File: config.mk
export PLATFORM = asap7
export DESIGN_NAME = uart_tx
export DESIGN_NICKNAME = d
export VERILOG_FILES = /design/src/rtl/uart_tx.sv
export SDC_FILE = /design/constraint.sdc
export NUM_CORES = 1
export LEC_CHECK = 0
export ABC_AREA = 0
export BUFFER_PORTS_ARGS = -buffer_cell BUFx3_ASAP7_75t_R
export CAP_MARGIN = 20
export CELL_PAD_IN_SITES_DETAIL_PLACEMENT = 1
export CELL_PAD_IN_SITES_GLOBAL_PLACEMENT = 2
export CORE_ASPECT_RATIO = 1.4
export CORE_MARGIN = 0.75
export CORE_UTILIZATION = 30
export CORNER = WC
export CTS_BUF_LIST = BUFx16f_ASAP7_75t_R
export DETAILED_ROUTE_END_ITERATION = 10
export PLACE_DENSITY_LB_ADDON = 0.1
export REMOVE_ABC_BUFFERS = 1
export SLEW_MARGIN = 20
export SYNTH_ARGS = -nofsm -noshare
export SYNTH_HDL_FRONTEND = slang
export SYNTH_SLANG_ARGS = --single-unit
File: constraint.sdc
# times in ps, capacitances in fF
create_clock -name clk -period 510 [get_ports clk]
set_input_delay 76.5 -clock clk [delete_from_list [all_inputs] [get_ports clk]]
set_output_delay 76.5 -clock clk [all_outputs]
set_load 2 [all_outputs]
File: src/rtl/uart_tx.sv
// ============================================================================
// Module   : uart_tx
// Brief    : UART transmitter, 8 data bits + parity + 1 stop bit, LSB first.
// Revision : 1.0 - initial release
// ============================================================================
`default_nettype none

module uart_tx #(
    parameter int CLK_FREQUENCY = 100_000_000,
    parameter int BAUD_RATE     = 19_200,
    parameter bit PARITY        = 1'b1
) (
    input  logic       clk,
    input  logic       rst,
    input  logic       send,
    input  logic [7:0] din,
    output logic       tx_out,
    output logic       busy,
    output logic       done
);

    localparam int c_BAUD_CYCLES = CLK_FREQUENCY / BAUD_RATE;
    localparam int c_CNT_W       = (c_BAUD_CYCLES > 1) ? $clog2(c_BAUD_CYCLES) : 1;
    localparam logic [c_CNT_W-1:0] c_BAUD_LAST = c_CNT_W'(c_BAUD_CYCLES - 1);

    typedef enum logic [2:0] {
        S_IDLE  = 3'd0,
        S_START = 3'd1,
        S_DATA  = 3'd2,
        S_PAR   = 3'd3,
        S_STOP  = 3'd4
    } state_t;

    state_t               r_state;
    state_t               w_state_next;
    logic [c_CNT_W-1:0]   r_baud_cnt;
    logic [c_CNT_W-1:0]   w_baud_next;
    logic [2:0]           r_bit_cnt;
    logic [2:0]           w_bit_next;
    logic [7:0]           r_shift;
    logic [7:0]           w_shift_next;
    logic                 r_par;
    logic                 w_par_next;
    logic                 r_tx;
    logic                 w_tx_next;
    logic                 w_wrap;

    assign w_wrap = (r_baud_cnt == c_BAUD_LAST);

    always_ff @(posedge clk or posedge rst) begin
        if (rst) begin
            r_state    <= S_IDLE;
            r_baud_cnt <= '0;
            r_bit_cnt  <= '0;
            r_shift    <= '0;
            r_par      <= 1'b0;
            r_tx       <= 1'b1;
        end else begin
            r_state    <= w_state_next;
            r_baud_cnt <= w_baud_next;
            r_bit_cnt  <= w_bit_next;
            r_shift    <= w_shift_next;
            r_par      <= w_par_next;
            r_tx       <= w_tx_next;
        end
    end

    always_comb begin
        w_state_next = r_state;
        w_baud_next  = r_baud_cnt;
        w_bit_next   = r_bit_cnt;
        w_shift_next = r_shift;
        w_par_next   = r_par;

        if (r_state != S_IDLE) begin
            w_baud_next = w_wrap ? '0 : r_baud_cnt + 1'b1;
        end

        case (r_state)
            S_IDLE: begin
                if (send) begin
                    w_state_next = S_START;
                    w_baud_next  = '0;
                    w_bit_next   = '0;
                    w_shift_next = din;
                    w_par_next   = (^din) ^ PARITY;
                end
            end
            S_START: begin
                if (w_wrap) begin
                    w_state_next = S_DATA;
                    w_bit_next   = '0;
                end
            end
            S_DATA: begin
                if (w_wrap) begin
                    w_shift_next = {1'b0, r_shift[7:1]};
                    if (r_bit_cnt == 3'd7) begin
                        w_state_next = S_PAR;
                        w_bit_next   = '0;
                    end else begin
                        w_bit_next = r_bit_cnt + 3'd1;
                    end
                end
            end
            S_PAR: begin
                if (w_wrap) begin
                    w_state_next = S_STOP;
                end
            end
            S_STOP: begin
                if (w_wrap) begin
                    w_state_next = S_IDLE;
                end
            end
            default: begin
                w_state_next = S_IDLE;
                w_baud_next  = '0;
                w_bit_next   = '0;
            end
        endcase
    end

    // Line level is decided from the next state so tx_out comes straight off a flop.
    always_comb begin
        w_tx_next = 1'b1;
        case (w_state_next)
            S_START: w_tx_next = 1'b0;
            S_DATA:  w_tx_next = w_shift_next[0];
            S_PAR:   w_tx_next = w_par_next;
            default: w_tx_next = 1'b1;
        endcase
    end

    assign tx_out = r_tx;
    assign busy   = (r_state != S_IDLE);
    assign done   = (r_state == S_STOP) && w_wrap;

endmodule

`default_nettype wire

-- After elaboration in Yosys (flattened, before gate mapping)
Cells that the tools add are included.
- add/subtract/negate cells: 2
- equality and inequality tests: 12
- mux-type cells: 22
- bitwise operators: 2
- reduce and logical (&&, ||, !) cells: 9
- operator list (kind ; number):
    13-bit 2-to-1 mux ; 3
    3-bit 2-to-1 mux ; 10
    13-bit case mux with 2 select lines ; 1
    8-bit 2-to-1 mux ; 2
    8-bit case mux with 2 select lines ; 1
    3-bit case mux with 5 select lines ; 1
    13-bit by 1-bit adder with 13-bit output, second input constant ; 1
    13-bit equality test, second input constant ; 1
    3-bit by 2-bit equality test with 1-bit output, second input constant ; 4
    3-bit case mux with 4 select lines ; 1
    8-bit XOR reduction ; 1
    3-bit by 1-bit equality test with 1-bit output, second input constant ; 2
    3-bit equality test, second input constant ; 2
    2-bit != test, second input constant ; 3
    4-bit AND reduction ; 1
    4-bit OR reduction ; 1
    3-bit by 1-bit adder with 3-bit output, second input constant ; 1
    3-bit logical NOT ; 1
    1-bit case mux with 3 select lines ; 1
    3-bit AND reduction ; 1
    3-bit nonzero test ; 1
    1-bit 2-to-1 mux ; 2
    1-bit NOT ; 2
    2-bit nonzero test ; 1
    other kinds (2) ; 2
- bits in registers: 29
- bits of input ports: 11

-- Logic depth before layout (Yosys ltp)
Gate-level depths: netlist of the first run.
- depth in word-level cells: 6
- mapped depth: 8
- mapped depth without buffers: 6

-- Least setup slack after synthesis of the first run
OpenSTA, ideal clock, no wires.
- path kind: reg-to-reg
- start: register r_baud_cnt[0]
- end: register r_tx (netlist: tx_out)
- arrival: 478.6 ps
- data required time: 498.0 ps
- setup slack: 19.4 ps
- cell stages (with the launch flop): 8
- buffers on the path: 1
- period minus slack after synthesis: 490.6 ps
- path through: DFFASRHQNx1 OR3x1 OR5x1 OA31x2 AO221x1 BUFx6f OR3x1 AO22x2
- elaborated cells between the ends (all ways): 12
- those cells by class: 4 x eq/ne; 8 x mux
- RTL lines (element ; line ; RTL):
    from (decl) ; 36 ; logic [c_CNT_W-1:0] r_baud_cnt;
    from (signal assigned) ; 60 ; r_baud_cnt <= w_baud_next;
    13-bit equality test ; 48 ; assign w_wrap = (r_baud_cnt == c_BAUD_LAST);
    8-bit 2-to-1 mux ; 96 ; if (w_wrap) begin
    8-bit case mux with 2 select lines ; 79 ; case (r_state)
    via w_shift_next[0] ; 41 ; logic [7:0] w_shift_next;
    1-bit case mux with 3 select lines ; 127 ; case (w_state_next)
    via w_tx_next ; 45 ; logic w_tx_next;
    to (signal assigned) ; 64 ; r_tx <= w_tx_next;
    to (decl) ; 44 ; logic r_tx;
The timed path passes the listed nets, and every way through them passes these cells. The select of a mux whose other input is x is not followed.
A chain may end at the register's enable or synchronous reset.

-- Worst setup path in the final report of the first run
- start: register r_baud_cnt[2]
- end: register r_tx (netlist: tx_out)
- word-level cells in the longest chain between the ends: 5
- elaborated cells between the ends (all ways): 12
- those cells by class: 4 x eq/ne; 8 x mux
- RTL lines (element ; line):
    13-bit equality test * ; 48
    3-bit 2-to-1 mux, on equally long branches ; n/a
    3-bit case mux with 5 select lines ; 79
    3-bit by 2-bit equality test with 1-bit output / 3-bit by 1-bit equality test with 1-bit output (equally long branches) ; 127
    1-bit case mux with 3 select lines * ; 127
    via w_tx_next ; 45
Mark *: on every way through the listed nets, which the timed path passes. The rest lies on a longest branch. The select of a mux whose other input is x is not followed.

==> impl_metrics.py, run 1 <==
metrics = {
    "status": {
        "status": "completed",
    },
    "clocking": {
        "clock-root-buffer": "BUFx16f",
        "htree_levels": 2,
        "cts_tree": "built",
        "clock_latency_ps": 54,
        "cts_buffers": 5,
        "clock_sinks": 29,
        "clock_path_buffers": 2,
        "cts.clk_slew.worst_paths_ps": 13,
    },
    "timing": {
        "hold_violations": 0,
        "final_max_slew_viol_count": 0,
        "relSlewSlack": 0.377,
        "fin_crit_ps": 498,
        "timing.hold.ws_ps": 62.8,
        "post-route-period-util": 0.976,
        "finalClockSkew_ps": 2.41,
        "fmax_mhz": 2010,
        "tightest_slew_ps": 199,
        "final-setup-viol-count": 0,
    },
    "global_routing": {
        "grt_pass1_vias": 1749,
        "grt_pass1_wl_um": 852,
        "use_m3": 0.150,
        "grt_max_degree": 30,
        "grtUsagem4": 0.0132,
        "grtUsageTotal": 0.0603,
        "use_m2": 0.104,
        "grt.busiest_layer": "M3",
        "grt-ovfl-total": 0,
    },
    "routing": {
        "detail_route.wl_per_cell_um": 1.72,
        "first_iter_violations": 25,
        "via_per_inst": 5.66,
        "drcViolationCount": 0,
        "wl_um": 531,
        "dr.pass1.iters": 2,
        "ant_nets": 0,
        "vias": 1744,
    },
    "worst_setup_path": {
        "r2r.worst_path.cells": 7,
        "rrSetupSlack_ps": 12,
        "r2r_end": "tx_out",
        "crit_required_ps": 532,
        "cp-start-kind": "flip-flop",
        "crit_path_end_kind": "flip-flop",
        "worst-setup-path-type": "flip-flop to flip-flop",
        "reg2reg_from": "r_baud_cnt[2]",
        "cp.arrival_ps": 519,
        "cp_max_fo": 4,
    },
    "floorplan": {
        "core_um2": 80.7,
        "dieArea_um2": 113,
        "die_w_um": 9.22,
        "std_cell_rows": 39,
        "dieHeight_um": 12.3,
        "initial_core_util": 0.310,
        "ios": 14,
    },
    "synthesis": {
        "syn_inst": 178,
        "synth_area_um2": 25.0,
        "avgSynthCellArea_um2": 0.141,
        "yosys_warnings": 1,
        "synth-seq-cells": 29,
        "synth_cell_types": 34,
        "ys_seq_area_frac": 0.439,
    },
    "worst_hold_path": {
        "hold_path_class": "input pin to flip-flop",
        "holdPathStages": 2,
        "hold_path_end": "r_shift[7]",
        "min-delay-start": "din[7]",
    },
    "pwr": {
        "vdd_drop_max_v": 0.00145,
        "cellPowerDensity_nw_per_um2": 3690,
        "p_leak_uw": 0.355,
    },
    "layout": {
        "antennaDiodeCount": 0,
        "syn_to_final_growth_pct": 26.8,
        "post-route-util": 0.393,
        "nets": 241,
        "drive_gt1_frac": 0.278,
    },
    "placed_design": {
        "port_buffers": 13,
        "dp_hpwl_um": 400,
        "globalplace.congestion": 0.528,
    },
    "job": {
        "drv_cap": 0,
    },
}
==> Yosys cell counts (all sizes together) <==
cell	count	share of area
OR3	15	0.052
AO21	11	0.038
AND5	2	0.0093
XOR2	2	0.013
NOR2	5	0.017
AOI21	1	0.0047
OA21	2	0.0082
AND4	2	0.0082
OA31	1	0.0087
AO221	2	0.012
NAND2	13	0.045
OA211	1	0.0047
AO22	1	0.0058
OR2	2	0.0070
OAI21	2	0.0093
AND2	10	0.035
XNOR2	10	0.065
TIEHI	1	0.0017
NAND3	1	0.0064
NOR3	2	0.013
DFFASRHQN	29	0.44
OR4	2	0.0082
AOI22	1	0.0058
AND3	15	0.057
BUF	8	0.027
OR5	3	0.015
AO32	8	0.037
INV	26	0.046
==> critical path, cell delays in order, from the launching register on <==
cell and delay [ps]:
DFFASRHQNx1 100, BUFx2 41, OR3x1 56, OR5x1 88, OR4x1 61, OA211x2 62
NOR3x1 22, AO22x2 33
==> kinds of logic (layout without fill, tap and decap cells) <==
logic type                Yosys count  count (layout)  synth area share
and+or+nand+nor                    72              72             0.274
buffers and inverters              34              58            0.0734
AOI/OAI and AO/OA                  30              30             0.135
DFF                                29              29             0.439
xor gates and xnor gates           12              12            0.0775
other                               1              29           0.00175
==> power breakdown <==
| group | total, uW | switching, uW | internal [uW] |
|---|---|---|---|
| Combinational | 8.08 | 3.96 | 3.86 |
| Clock | 76.0 | 22.6 | 53.3 |
| Sequential | 33.0 | 0 | 33.0 |
| Total | 117 | 26.6 | 90.1 |
==> final cells by class <==
| class | instances | area, um^2 |
|---|---|---|
| clock buffer | 5 | 1.60 |
| tap | 78 | 2.27 |
| clock inverter | 2 | 0.102 |
| fill | 501 | 49.0 |
| inverter | 26 | 1.17 |
| timing repair buffer | 25 | 2.01 |
| sequential | 29 | 11.0 |
| multi-input combinational | 114 | 12.3 |
| tie | 29 | 1.27 |
==> repair_timing <==
item,in CTS,in global routing
resized for setup,1,0
setup buffers,0,3
pin swaps,0,2
hold buffers,0,0
endpoints found under the setup margin,1,1
==> layout by cell type (no fill, tap or decap), types with 10 or more instances in the layout <==
master / Yosys / routed
TIEHIx1: 1 / 29
OR3x1: 15 / 15
INVx1: 25 / 25
AND2x2: 10 / 10
AND3x1: 14 / 14
NAND2x1: 13 / 13
BUFx3: 2 / 13
DFFASRHQNx1: 29 / 29
AO21x1: 11 / 11
BUFx2: 5 / 12
==> sequential cells by signal, summed over array words and instances, names as in the netlist <==
name / count
r_baud_cnt: 13
r_shift: 8
r_bit_cnt: 3
r_state: 3
r_par: 1
tx_out: 1
==> metal layers <==
metal	part of all wire	routed length [um]
M2	0.34	183
M3	0.60	318
M4	0.030	16
M5	0.024	13
M6	0	0
M7	0	0
==> worst max-delay path by stage <==
| stage | startpoint | to | slack (ps) | cells after the start |
|---|---|---|---|---|
| floorplan | r_state[0] | r_baud_cnt[12] | 18 | 6 |
| global placement | r_baud_cnt[1] | tx_out | 45 | 6 |
| detailed placement | r_baud_cnt[2] | tx_out | 41 | 7 |
| CTS | r_baud_cnt[2] | done | 4 | 6 |
| global route | r_baud_cnt[2] | tx_out | -0.7 | 7 |
| finish | r_baud_cnt[2] | tx_out | 12 | 7 |
==> through the flow <==
stage          setup slack [ps]  cell area (um^2)  std cells  setup TNS (ps)  power (uW)
2_1_floorplan              17.8              25.6        198               0        39.2
3_3_place_gp               45.3              29.7        298               0        41.6
3_5_place_dp               40.8              29.7        298               0        41.6
4_1_cts                    4.34              31.5        305               0         118
5_1_grt                  -0.731              31.8        308          -0.731         121
6_report                   12.3              31.8        308               0         117
(Power assumes the default switching activity.)
==> run 2: changes to the inputs <==
CORE_MARGIN = unset   (was 0.75)
CORE_UTILIZATION = 38   (was 30)
PLACE_DENSITY = 0.86   (was unset)
PLACE_DENSITY_LB_ADDON = unset   (was 0.1)
==> run 2 against run 1 <==
Compared with the run above:
- worst hold slack got worse by 3.2 ps
- sequential share of layout area grew 0.19 points
- core utilization is 9.8 points higher
- sequential cell count unchanged
- final cell count fell by 2.3%
- global-route usage about the same
- via count decreased by 1.6%
- worst setup slack better by 7.8 ps
- clock power up 2%
- wire length shrank 11%
- critical path depth fell by 2
- sequential power about the same
- highest routed layer unchanged
==> impl_metrics.py, run 2 (synthesis gave the netlist of run 1 again) <==
metrics = {
    "status": {
        "status": "completed",
    },
    "layout": {
        "drive_gt1_frac": 0.281,
        "antennaDiodeCount": 0,
        "final_cell_mix": "29 x DFFASRHQNx1, 29 x TIEHIx1, 25 x INVx1",
        "finalNonFillerCells": 301,
        "largest_register_ffs": 13,
        "largest-register": "r_baud_cnt",
        "top_regs": "r_baud_cnt (13), r_shift (8)",
        "ff_latch_area_um2": 11.0,
        "multi_input_area_um2": 12.3,
        "syn_to_final_growth_pct": 26.1,
        "nets": 241,
        "fillCellCount": 440,
    },
    "timing": {
        "fin_crit_ps": 490,
        "relSlewSlack": 0.373,
        "hold_violations": 0,
        "grt_setup_unrepaired": "false",
        "finalClockSkew_ps": 3.17,
        "final.setup.tns_ps": 0,
        "fmax_mhz": 2040,
        "final-setup-viol-count": 0,
        "post-route-period-util": 0.960,
        "timing.hold.ws_ps": 59.6,
        "tightest_slew_ps": 201,
        "final_max_slew_viol_count": 0,
    },
    "routing": {
        "first_iter_violations": 52,
        "wl_um": 472,
        "via_per_inst": 5.70,
        "drcViolationCount": 0,
        "detail_route.wl_per_cell_um": 1.57,
        "vias": 1716,
        "ant_nets": 0,
        "dr.pass1.iters": 2,
    },
    "global_routing": {
        "grt_pass1_vias": 1799,
        "grt_max_degree": 30,
        "grt-ovfl-total": 0,
        "grt_pass1_wl_um": 794,
        "grtUsageTotal": 0.0599,
    },
    "pwr": {
        "p_sw_uw": 27.5,
        "switching_share": 0.233,
        "clock_power_share": 0.653,
        "power.share.sequential": 0.279,
        "vdd_drop_max_v": 0.00136,
        "p_int_uw": 90.5,
        "cellPowerDensity_nw_per_um2": 3750,
        "p_leak_uw": 0.356,
        "power_frac_comb": 0.068,
    },
    "clocking": {
        "clock_path_buffers": 2,
        "cts_tree": "built",
        "clock_sinks": 29,
        "cts_buffers": 5,
        "clock_latency_ps": 55,
        "htree_levels": 2,
        "ctsHoldBuffers": 0,
        "clock-root-buffer": "BUFx16f",
        "cts.clk_slew.worst_paths_ps": 14,
    },
    "worst_setup_path": {
        "crit_chain": "AND2x2, AND5x1, AND2x2, AND4x1, BUFx3",
        "rrSetupSlack_ps": 34,
        "critPathSlowestCell": "DFFASRHQNx1",
        "r2r.worst_path.cells": 6,
        "worst-setup-path-type": "flip-flop to primary output",
        "slowest_delay_ps": 104,
        "reg2reg_from": "r_baud_cnt[1]",
        "critPathTopFamily": "simple AND/OR/NAND/NOR gates",
        "crit_path_end_kind": "primary output",
        "cp.arrival_ps": 413,
        "critical_path_buf_inv_count": 1,
        "cp_max_fo": 7,
        "r2r_end": "r_baud_cnt[12]",
        "cp-start-kind": "flip-flop",
        "crit_required_ps": 434,
        "crit_top_cell": "AND2x2",
    },
    "worst_hold_path": {
        "holdPathStages": 2,
        "hold_path_end": "r_shift[7]",
        "min-delay-start": "din[7]",
        "hold_path_class": "input pin to flip-flop",
    },
    "floorplan": {
        "ios": 14,
        "dieArea_um2": 103,
        "core_um2": 64.3,
        "dieHeight_um": 11.6,
        "die_w_um": 8.86,
        "initial_core_util": 0.389,
        "std_cell_rows": 35,
    },
    "placed_design": {
        "dp_hpwl_um": 361,
        "placed_cells": 291,
        "port_buffers": 13,
        "globalplace.congestion": 0.547,
    },
    "job": {
        "drv_cap": 0,
    },
}
[run 2: cell types whose count changed in the layout (fill, tap and decap cells not counted), sizes merged]
cell	change
INV	+1
[run 2: final cells by class]
class | instances | area share
clock buffer | 5 | 0.0508
clock inverter | 3 | 0.00508
inverter | 26 | 0.0369
multi-input combinational | 114 | 0.391
sequential | 29 | 0.348
tap | 70 | 0.0646
tie | 29 | 0.0402
timing repair buffer | 25 | 0.0637
[run 2: power by group through the flow]
| stage | clock, uW | combinational [uW] | sequential (uW) |
|---|---|---|---|
| 3_3_place_gp | 0 | 8.02 | 33.5 |
| 2_1_floorplan | 0 | 5.63 | 33.5 |
| 5_1_grt | 80.5 | 8.57 | 33.0 |
| 6_report | 77.4 | 8.05 | 33.0 |
| 4_1_cts | 78.3 | 8.05 | 33.0 |
| 3_5_place_dp | 0 | 8.04 | 33.5 |
[run 2: metrics by stage]
step / setup slack, ps / power (uW) / util / cell area (um^2)
5_1_grt: 7.38 / 122 / 0.491 / 31.6
3_3_place_gp: 40.7 / 41.6 / 0.459 / 29.5
3_5_place_dp: 34.3 / 41.6 / 0.459 / 29.5
4_1_cts: 0.233 / 119 / 0.486 / 31.3
6_report: 20.2 / 118 / 0.491 / 31.6
2_1_floorplan: 17.8 / 39.2 / - / 25.6
[run 2: worst max-delay path by stage]
stage | cells past startpoint | slack (ps) | start | endpoint
after floorplan | 6 | 18 | r_state[0] | r_baud_cnt[12]
after global placement | 6 | 41 | r_baud_cnt[0] | r_baud_cnt[12]
after detailed placement | 6 | 34 | r_baud_cnt[1] | r_baud_cnt[12]
after CTS | 6 | 0.2 | r_baud_cnt[2] | done
after global routing | 5 | 7 | r_baud_cnt[9] | done
final | 5 | 20 | r_baud_cnt[9] | done
[run 2: per-layer routing]
metal,wire [um],track usage,vias up
M7,0,0,-
M6,0,0,0
M5,10,0.0176,0
M4,19,0.0186,13
M3,267,0.135,49
M2,174,0.117,973
M1,-,-,681
[run 2: timing repair]
item / 4_1_cts / 5_1_grt
endpoints found under the setup margin: 0 / 1
gates resized for setup: 0 / 1
setup buffers: 0 / 2
